<file path="config.mk">
export PLATFORM = ihp-sg13g2
export DESIGN_NAME = mem_port_arbiter
export DESIGN_NICKNAME = d
export VERILOG_FILES = /design/src/rtl/mem_port_arbiter.sv
export SDC_FILE = /design/constraint.sdc
export NUM_CORES = 1
export LEC_CHECK = 0
export ABC_AREA = 0
export BUFFER_PORTS_ARGS = -buffer_cell sg13g2_buf_2
export CAP_MARGIN = 20
export CORE_MARGIN = 35
export CORE_UTILIZATION = 53
export DETAILED_ROUTE_END_ITERATION = 16
export HOLD_SLACK_MARGIN = 0.12
export PLACE_DENSITY = 0.88
export SLEW_MARGIN = 20
export SYNTH_ARGS = -nofsm -noshare
export SYNTH_HDL_FRONTEND = slang
export SYNTH_SLANG_ARGS = --single-unit
</file>
<file path="constraint.sdc">
create_clock -name clk -period 1.8 [get_ports clk]
set_clock_uncertainty 0.2 [all_clocks]
set_input_delay 0.09 -clock clk [delete_from_list [all_inputs] [get_ports clk]]
set_output_delay 0.09 -clock clk [all_outputs]
set_load 0.01 [all_outputs]
</file>
<file path="src/rtl/mem_port_arbiter.sv">
// mem_port_arbiter: shares one single-ported RAM between the fetch (if_*) and data (d_*) requesters.
// Latency: gnt at T, mem_en at T+1, rdata captured end of T+1+MEM_LAT, rvalid at T+2+MEM_LAT; one access per MEM_LAT+3 cycles.
// Backpressure: one access in flight; requests wait (unlost) while busy as long as req stays high until gnt.
// Ports: clk/rst (sync, active-high); if_req/if_addr/if_flush -> if_gnt/if_rvalid/if_rdata;
//        d_req/d_we/d_addr/d_wdata -> d_gnt/d_rvalid/d_rdata; mem_en/we/addr/wdata -> RAM, mem_rdata <- RAM;
//        busy is high whenever the sequencer is not IDLE.
module mem_port_arbiter #(
  parameter int AW         = 32,
  parameter int DW         = 32,
  parameter int MEM_LAT    = 2,
  parameter int STARVE_MAX = 3
) (
  input  logic          clk,
  input  logic          rst,
  input  logic          if_req,
  input  logic [AW-1:0] if_addr,
  input  logic          if_flush,
  output logic          if_gnt,
  output logic          if_rvalid,
  output logic [DW-1:0] if_rdata,
  input  logic          d_req,
  input  logic          d_we,
  input  logic [AW-1:0] d_addr,
  input  logic [DW-1:0] d_wdata,
  output logic          d_gnt,
  output logic          d_rvalid,
  output logic [DW-1:0] d_rdata,
  output logic          mem_en,
  output logic          mem_we,
  output logic [AW-1:0] mem_addr,
  output logic [DW-1:0] mem_wdata,
  input  logic [DW-1:0] mem_rdata,
  output logic          busy
);

  typedef enum logic [1:0] {IDLE, ISSUE, WAIT, RESP} state_t;

  localparam int             SW         = $clog2(STARVE_MAX + 1);
  localparam logic [SW-1:0]  STARVE_LIM = SW'(STARVE_MAX);
  localparam logic [3:0]     LAT        = 4'(MEM_LAT);

  state_t        state;
  logic [SW-1:0] starve_cnt;
  logic [3:0]    lat_cnt;
  logic          own_if;      // access belongs to the fetch side
  logic          own_we;      // access is a store
  logic          flush_pend;
  logic          pick_if;

  // Data wins a tie unless fetch has been passed over STARVE_MAX times in a row.
  // Grants are held low during reset so nothing is promised that will not be latched.
  always_comb begin
    pick_if = if_req && (!d_req || starve_cnt == STARVE_LIM);
    if_gnt  = 1'b0;
    d_gnt   = 1'b0;
    if (state == IDLE && !rst) begin
      if_gnt = pick_if;
      d_gnt  = d_req && !pick_if;
    end
  end

  always_ff @(posedge clk) begin
    if (rst) begin
      state      <= IDLE;
      starve_cnt <= '0;
      lat_cnt    <= '0;
      own_if     <= 1'b0;
      own_we     <= 1'b0;
      flush_pend <= 1'b0;
      if_rvalid  <= 1'b0;
      if_rdata   <= '0;
      d_rvalid   <= 1'b0;
      d_rdata    <= '0;
      mem_en     <= 1'b0;
      mem_we     <= 1'b0;
      mem_addr   <= '0;
      mem_wdata  <= '0;
      busy       <= 1'b0;
    end else begin
      // RAM port and rvalids are single-cycle; they idle at zero unless set below.
      mem_en    <= 1'b0;
      mem_we    <= 1'b0;
      mem_addr  <= '0;
      mem_wdata <= '0;
      if_rvalid <= 1'b0;
      d_rvalid  <= 1'b0;

      if (state != IDLE && own_if && if_flush) flush_pend <= 1'b1;

      case (state)
        IDLE: begin
          if (if_gnt || d_gnt) begin
            // The mem_* registers double as the latched request for the ISSUE cycle.
            own_if    <= if_gnt;
            own_we    <= d_gnt & d_we;
            mem_en    <= 1'b1;
            mem_we    <= d_gnt & d_we;
            mem_addr  <= if_gnt ? if_addr : d_addr;
            mem_wdata <= (d_gnt & d_we) ? d_wdata : '0;
            busy      <= 1'b1;
            state     <= ISSUE;
            if (if_gnt)
              starve_cnt <= '0;
            else if (if_req && starve_cnt != STARVE_LIM)
              starve_cnt <= starve_cnt + 1'b1;
          end
        end
        ISSUE: begin
          lat_cnt <= LAT;
          state   <= WAIT;
        end
        WAIT: begin
          if (lat_cnt == 4'd1) begin
            // A flush seen in this last WAIT cycle must still suppress the response.
            if (own_if) begin
              if_rdata  <= mem_rdata;
              if_rvalid <= !(flush_pend || if_flush);
            end else begin
              if (!own_we) d_rdata <= mem_rdata;
              d_rvalid <= 1'b1;
            end
            state <= RESP;
          end else begin
            lat_cnt <= lat_cnt - 4'd1;
          end
        end
        RESP: begin
          flush_pend <= 1'b0;
          busy       <= 1'b0;
          state      <= IDLE;
        end
        default: state <= IDLE;
      endcase
    end
  end

endmodule

</file>
==> results of run 1 <==
==> per-stage QoR <==
step | utilization, % | instance area (sq um) | hold slack, ns | cells | worst slack (ns)
3_3_place_gp | 70.8 | 14100 | 0.0327 | 979 | 0.281
2_1_floorplan | - | 11900 | -0.0491 | 694 | 0.617
4_1_cts | 96.1 | 19200 | -0.281 | 1256 | 0.00863
3_5_place_dp | 70.8 | 14100 | 0.0347 | 979 | 0.220
==> cells by family after synthesis <==
| logic type | share of synthesized area [%] |
|---|---|
| and+or+nand+nor | 18.3 |
| DFF | 65.2 |
| AOI/OAI and AO/OA | 10.1 |
| buffers and inverters | 6.05 |
| xor gates and xnor gates | 0.134 |
| muxes | 0.168 |
| other | 0.0671 |
==> impl_metrics.csv, run 1 <==
group,metric,value,unit
status,status,"stopped before the end",
status,stop_stage,"5_1_grt",
status,firstError,"[ERROR DPL-0038] Utilization greater than 100%, impossible to legalize",
die,io-pin-count,269,
cts,cts_max_level,5,
placement,gp_congestion,0.621,
yosys,synthesis.area,10800,sq um
yosys,synth.avg_cell_area,19.6,sq um
yosys,yosys-top-cells-area,"dfrbpq_1 (65%), nand2_1 (8.7%), a21oi_1 (5.7%), a22oi_1 (3.4%), and2_1 (3.1%)",
timing,endpoint_type,"sequential cell input",
cts,cts_resized,0,
yosys,ys_warn_count,1,
timing,crit_endpoint,"mem_addr[1]$_SDFF_PP0_/D",
die,dieHeight,213,microns
yosys,synth.largest_area_cell,"dfrbpq_1",
yosys,yosys.area.top_type_share,65.2,%
cts,clockRootBuffer,"buf_8",
cts,clkSinkCount,144,
yosys,synth.ff_latch_count,144,
global_routing,grt_max_degree,17,
cts,cts_setup_buffers,0,
yosys,netlist_instances,551,
yosys,synth.distinct_cells,32,
yosys,yosys-top-cells-count,"dfrbpq_1 (144), nand2_1 (130), a21oi_1 (68)",
die,std_cell_rows,37,
die,die_x,213,microns
placement,dp_hpwl,25600,microns
cts,clk_path_buf_depth,3,
yosys,seq_area_frac_synth,65.2,%
yosys,ys.flop_type,"dfrbpq_1",
placement,portBuffers,268,
cts,holdBufCountCts,212,
yosys,synth.most_common_cell,"dfrbpq_1",
cts,cts_buffers,49,
die,initial_utilization,54.3,%
==> run 2, diff against run 1 <==
- CORE_UTILIZATION: 53 -> 40
- HOLD_SLACK_MARGIN: 0.12 -> unset
- PLACE_DENSITY: 0.88 -> unset
- PLACE_DENSITY_LB_ADDON: unset -> 0.15
==> impl_metrics.csv, run 2 <==
group,metric,value,unit
status,status,"finished, violations left",
status,violations,"fanout limit",
critical_path,path_class,"register to register",
yosys,yosys-top-cells-count,"dfrbpq_1 (144), nand2_1 (130), a21oi_1 (68)",
global_routing,overflow,0,
die,initial_utilization,41.5,%
yosys,synth.avg_cell_area,19.6,sq um
die,io-pin-count,269,
cts,clockRootBuffer,"buf_8",
cts,cts_max_level,5,
placement,gp_congestion,0.589,
critical_path,start_kind,"register",
timing,hold_viol,0,
finish,syn2layout_area_growth,66.6,%
placement,portBuffers,268,
global_routing,grt_pass1_vias,6287,
yosys,synth.ff_latch_count,144,
die,taps,0,
job,maxCapViolCount,0,
yosys,synth.largest_area_cell,"dfrbpq_1",
timing,slew_headroom,89.5,%
global_routing,grt_max_degree,17,
critical_path,crit_fanout,8,
die,std_cell_rows,42,
drt,drt-vias-per-instance,4.89,
yosys,netlist_instances,551,
timing,post-route-min-period,1.70,ns
timing,clock.fmax,0.587,GHz
die,die_area,55000,sq um
critical_path,cp.arrival,1.74,ns
finish,drive_gt1_share,28.5,%
timing,fin_crit_sh,94.7,%
die,die_x,234,microns
pwr,power_leakage,0.661,uW
min_path,worstHoldEndpoint,"mem_wdata[4]",
cts,clk_pin_slew,0.03,ns
drt,routedWlPerCell,28.9,microns
drt,ant_nets,0,
yosys,synthesis.area,10800,sq um
die,dieHeight,234,microns
timing,final.setup.worst_slack,0.0957,ns
cts,cts_buffers,49,
yosys,ys_warn_count,1,
timing,finalSetupViolCount,0,
global_routing,grt_pass1_wl,49000,microns
yosys,synth.most_common_cell,"dfrbpq_1",
critical_path,r2r-start,"starve_cnt[0]",
critical_path,worstRegToRegCells,7,
drt,drt_iter0_markers,222,
finish,num_antenna_cells,0,
drt,wl_metal3,15500,microns
min_path,holdCritPathClass,"primary input to register",
placement,placed_cells_incl_taps,980,
critical_path,ff2ff_setup_slack,0.1,ns
min_path,min_path_cells,3,
yosys,synth.distinct_cells,32,
pwr,irDropWorstVdd,0.00812,V
drt,route.detailed.drc,0,
finish,fin_nets,1309,
pwr,p_total,9000,uW
timing,tightest_slew,0.263,ns
cts,clkSinkCount,144,
pwr,power_density,499,nW/um^2
yosys,seq_area_frac_synth,65.2,%
drt,drt-metal2-wl,18000,microns
critical_path,cp.required,1.83,ns
timing,drv_fanout,1,
critical_path,regToRegEndpoint,"mem_addr[17]",
min_path,min_from,"d_wdata[4]",
placement,dp_hpwl,24500,microns
yosys,yosys-top-cells-area,"dfrbpq_1 (65%), nand2_1 (8.7%), a21oi_1 (5.7%), a22oi_1 (3.4%), and2_1 (3.1%)",
finish,stdcell_count,1189,
timing,drv_slew,0,
drt,wl_metal4,805,microns
cts,cts_tree,"built",
global_routing,antenna_found_initial,0,
finish,layout_common_cells,"buf_2 (276), dfrbpq_1 (144), tiehi (144)",
cts,clk_path_buf_depth,3,
cts,clk-insertion-delay-late,0.36,ns
critical_path,end_kind,"register",
global_routing,gr-usage-all-layers,8.11,%
drt,routed_wl,34400,microns
yosys,ys.flop_type,"dfrbpq_1",
finish,nFillCells,1193,
finish,final_common_cell,"buf_2",
yosys,yosys.area.top_type_share,65.2,%
drt,dr_total_vias,5818,
placement,dp_slack,0.247,ns
drt,firstDrtPassIters,4,
die,coreArea,26100,sq um
[run 2: cell families after synthesis]
logic type,Yosys count,synth area share (%)
DFF,144,65.2
muxes,1,0.168
other,1,0.0671
xor gates and xnor gates,1,0.134
buffers and inverters,47,6.05
and+or+nand+nor,245,18.3
AOI/OAI and AO/OA,112,10.1
[run 2: final cells by class]
type / count / area (sq um) / area share (%)
clock buffer: 49 / 1500 / 8.34
clock inverter: 16 / 87.1 / 0.483
inverter: 5 / 27.2 / 0.151
multi-input combinational: 359 / 3110 / 17.2
sequential: 144 / 7050 / 39.1
tie: 144 / 1050 / 5.80
timing repair buffer: 472 / 5210 / 28.9
[run 2: worst max-delay path: stages (launching register included)]
cell and delay (ns):
dfrbpq_1 0.21, nand2_1 0.08, a21oi_2 0.15, buf_2 0.16, buf_1 0.19, a22oi_1 0.11, dlygate4sd3_1 0.40, nor2_1 0.07
[run 2: layer usage]
metal | share of wire (%) | up-vias | global-route usage (%)
Metal1 | - | 3067 | -
Metal2 | 52 | 2644 | 19.9
Metal3 | 45 | 107 | 13.0
Metal4 | 2.3 | 0 | 0.288
Metal5 | 0 | - | 0
[run 2: report_power, final]
part	switching, uW	internal [uW]
registers	34.9	4480
clock network	1130	2660
logic	315	382
total	1480	7520
[run 2: worst max path at each step]
stage,startpoint,end,slack (ns),cells after the start
floorplan,lat_cnt[1],d_rdata[21],0.62,6
global placement,lat_cnt[1],d_rdata[9],0.24,6
detailed placement,lat_cnt[1],d_rdata[8],0.25,6
CTS,starve_cnt[0],mem_addr[26],0.03,8
global route,starve_cnt[0],mem_addr[17],-0.003,7
finish,starve_cnt[0],mem_addr[17],0.1,7
[run 2: repair_timing]
item                       CTS  global route
gates resized for setup      0             6
hold buffers               141             0
setup buffers                0             3
hold endpoints to repair   139             0
setup endpoints to repair    0            15
[run 2: stage by stage]
| step | hold WS, ns | util [%] | setup TNS (ns) | instance area, sq um |
|---|---|---|---|---|
| 2_1_floorplan | -0.0491 | - | 0 | 11900 |
| 3_3_place_gp | 0.0308 | 54.1 | 0 | 14100 |
| 3_5_place_dp | 0.0301 | 54.1 | 0 | 14100 |
| 4_1_cts | 0.0205 | 69.1 | 0 | 18000 |
| 5_1_grt | 0.0213 | 69.2 | -0.00333 | 18000 |
| 6_report | 0.0443 | 69.2 | 0 | 18000 |
(Power assumes the default switching activity.)
==> run 3, diff against run 2 <==
- clock period: 1.8 -> 2.15 ns (I/O delays scaled with it)
==> impl_metrics.csv, run 3 (synthesis gave the netlist of run 2 again) <==
group,metric,value,unit
critical_path,end_kind,"register",
placement,dp_hpwl,24600,microns
critical_path,start_kind,"register",
drt,route.detailed.drc,0,
timing,hold_viol,0,
timing,rsz0062_at_grt,"no",
finish,drive_gt1_share,27.8,%
drt,drt-vias-per-instance,4.89,
timing,post-route-min-period,1.98,ns
finish,final_area,18200,sq um
cts,clkSinkCount,144,
die,die_area,55000,sq um
finish,syn2layout_area_growth,67.8,%
critical_path,path_class,"register to register",
cts,clk_path_buf_depth,3,
timing,clock.fmax,0.505,GHz
finish,nFillCells,1166,
pwr,power_density,416,nW/um^2
die,std_cell_rows,42,
drt,firstDrtPassIters,4,
cts,clockRootBuffer,"buf_8",
critical_path,critPathLaunch,"starve_cnt[0]",
finish,final_common_cell,"buf_2",
cts,clk-insertion-delay-late,0.37,ns
pwr,irDropWorstVdd,0.00370,V
timing,slew_headroom,86.9,%
cts,cts_tree,"built",
critical_path,cp.arrival,2.01,ns
cts,cts_max_level,5,
timing,setup_tns,0,ns
drt,dr_total_vias,5823,
critical_path,crit_fanout,8,
job,maxCapViolCount,0,
timing,tightest_slew,0.329,ns
global_routing,grt_pass1_wl,48900,microns
die,taps,0,
global_routing,antenna_found_initial,0,
global_routing,overflow,0,
critical_path,r2r-start,"starve_cnt[0]",
timing,finalSetupViolCount,0,
global_routing,grt_pass1_vias,6192,
pwr,power_leakage,0.658,uW
timing,drv_fanout,1,
status,violations,"fanout limit",
timing,fin_crit_sh,92.2,%
timing,drv_slew,0,
placement,portBuffers,268,
drt,routedWlPerCell,29.1,microns
drt,drt_iter0_markers,220,
finish,fin_nets,1312,
die,initial_utilization,41.5,%
die,dieHeight,234,microns
finish,num_antenna_cells,0,
placement,gp_congestion,0.588,
finish,layout_common_cells,"buf_2 (269), dlygate4sd3_1 (155), dfrbpq_1 (144), tiehi (144), nand2_1 (130)",
status,status,"finished, violations left",
die,coreArea,26100,sq um
die,die_x,234,microns
global_routing,grt_max_degree,17,
drt,routed_wl,34700,microns
placement,placed_area,14000,sq um
global_routing,gr-usage-all-layers,8.08,%
drt,ant_nets,0,
cts,clk_pin_slew,0.03,ns
min_path,min_from,"d_wdata[27]",
cts,cts_buffers,49,
die,io-pin-count,269,
critical_path,cp.required,2.18,ns
min_path,holdCritPathClass,"primary input to register",
[run 3: layer usage]
metal | part of all wire [%] | global-route usage (%) | routed length [microns]
Metal2 | 54 | 20.1 | 18600
Metal3 | 45 | 12.9 | 15600
Metal4 | 1.4 | 0 | 475
Metal5 | 0 | 0 | 0
[run 3: where the power goes]
part           switching, uW  total [uW]  internal [uW]
registers               28.5        3780           3750
clock network            963        3190           2230
logic                    266         585            319
[run 3: worst max-delay path, cell delays in order, from the launching register on]
cell	delay [ns]
dfrbpq_1	0.21
nand3_1	0.06
and2_1	0.19
buf_1	0.21
buf_1	0.18
buf_1	0.20
a22oi_1	0.10
dlygate4sd3_1	0.40
nor2_1	0.09
[run 3: cell type report]
type	count	area (sq um)	share of cell area [%]
Sequential cell	144	7050	38.8
Inverter	5	27.2	0.150
Multi-Input combinational cell	359	3110	17.1
Tie cell	144	1050	5.75
Clock inverter	16	87.1	0.479
Timing Repair Buffer	475	5340	29.4
Clock buffer	49	1500	8.28
[run 3: what timing repair did]
item,4_1_cts,5_1_grt
hold buffers,155,0
hold endpoints to repair,138,0
setup buffers,0,0
resized for setup,0,0
[run 3: worst paths after layout]
path | end | slack, ns | cells past startpoint
max | mem_addr[25] | 0.17 | 8
min | mem_wdata[27] | 0.06 | 3
max reg2reg | mem_addr[25] | 0.17 | 8
min reg2reg | d_rdata[20] | 0.09 | 2
[run 3: metrics by stage]
stage / total power [uW] / hold slack (ns) / std cells / worst slack [ns] / utilization, %
after CTS: 7560 / 0.0367 / 1192 / 0.241 / 69.7
after floorplan: 4010 / -0.0316 / 694 / 0.967 / -
after detailed placement: 4190 / 0.0492 / 972 / 0.571 / 53.9
after global placement: 4190 / 0.0495 / 972 / 0.586 / 53.9
after global routing: 7780 / 0.0468 / 1192 / 0.0543 / 69.7
final: 7550 / 0.0650 / 1192 / 0.168 / 69.7
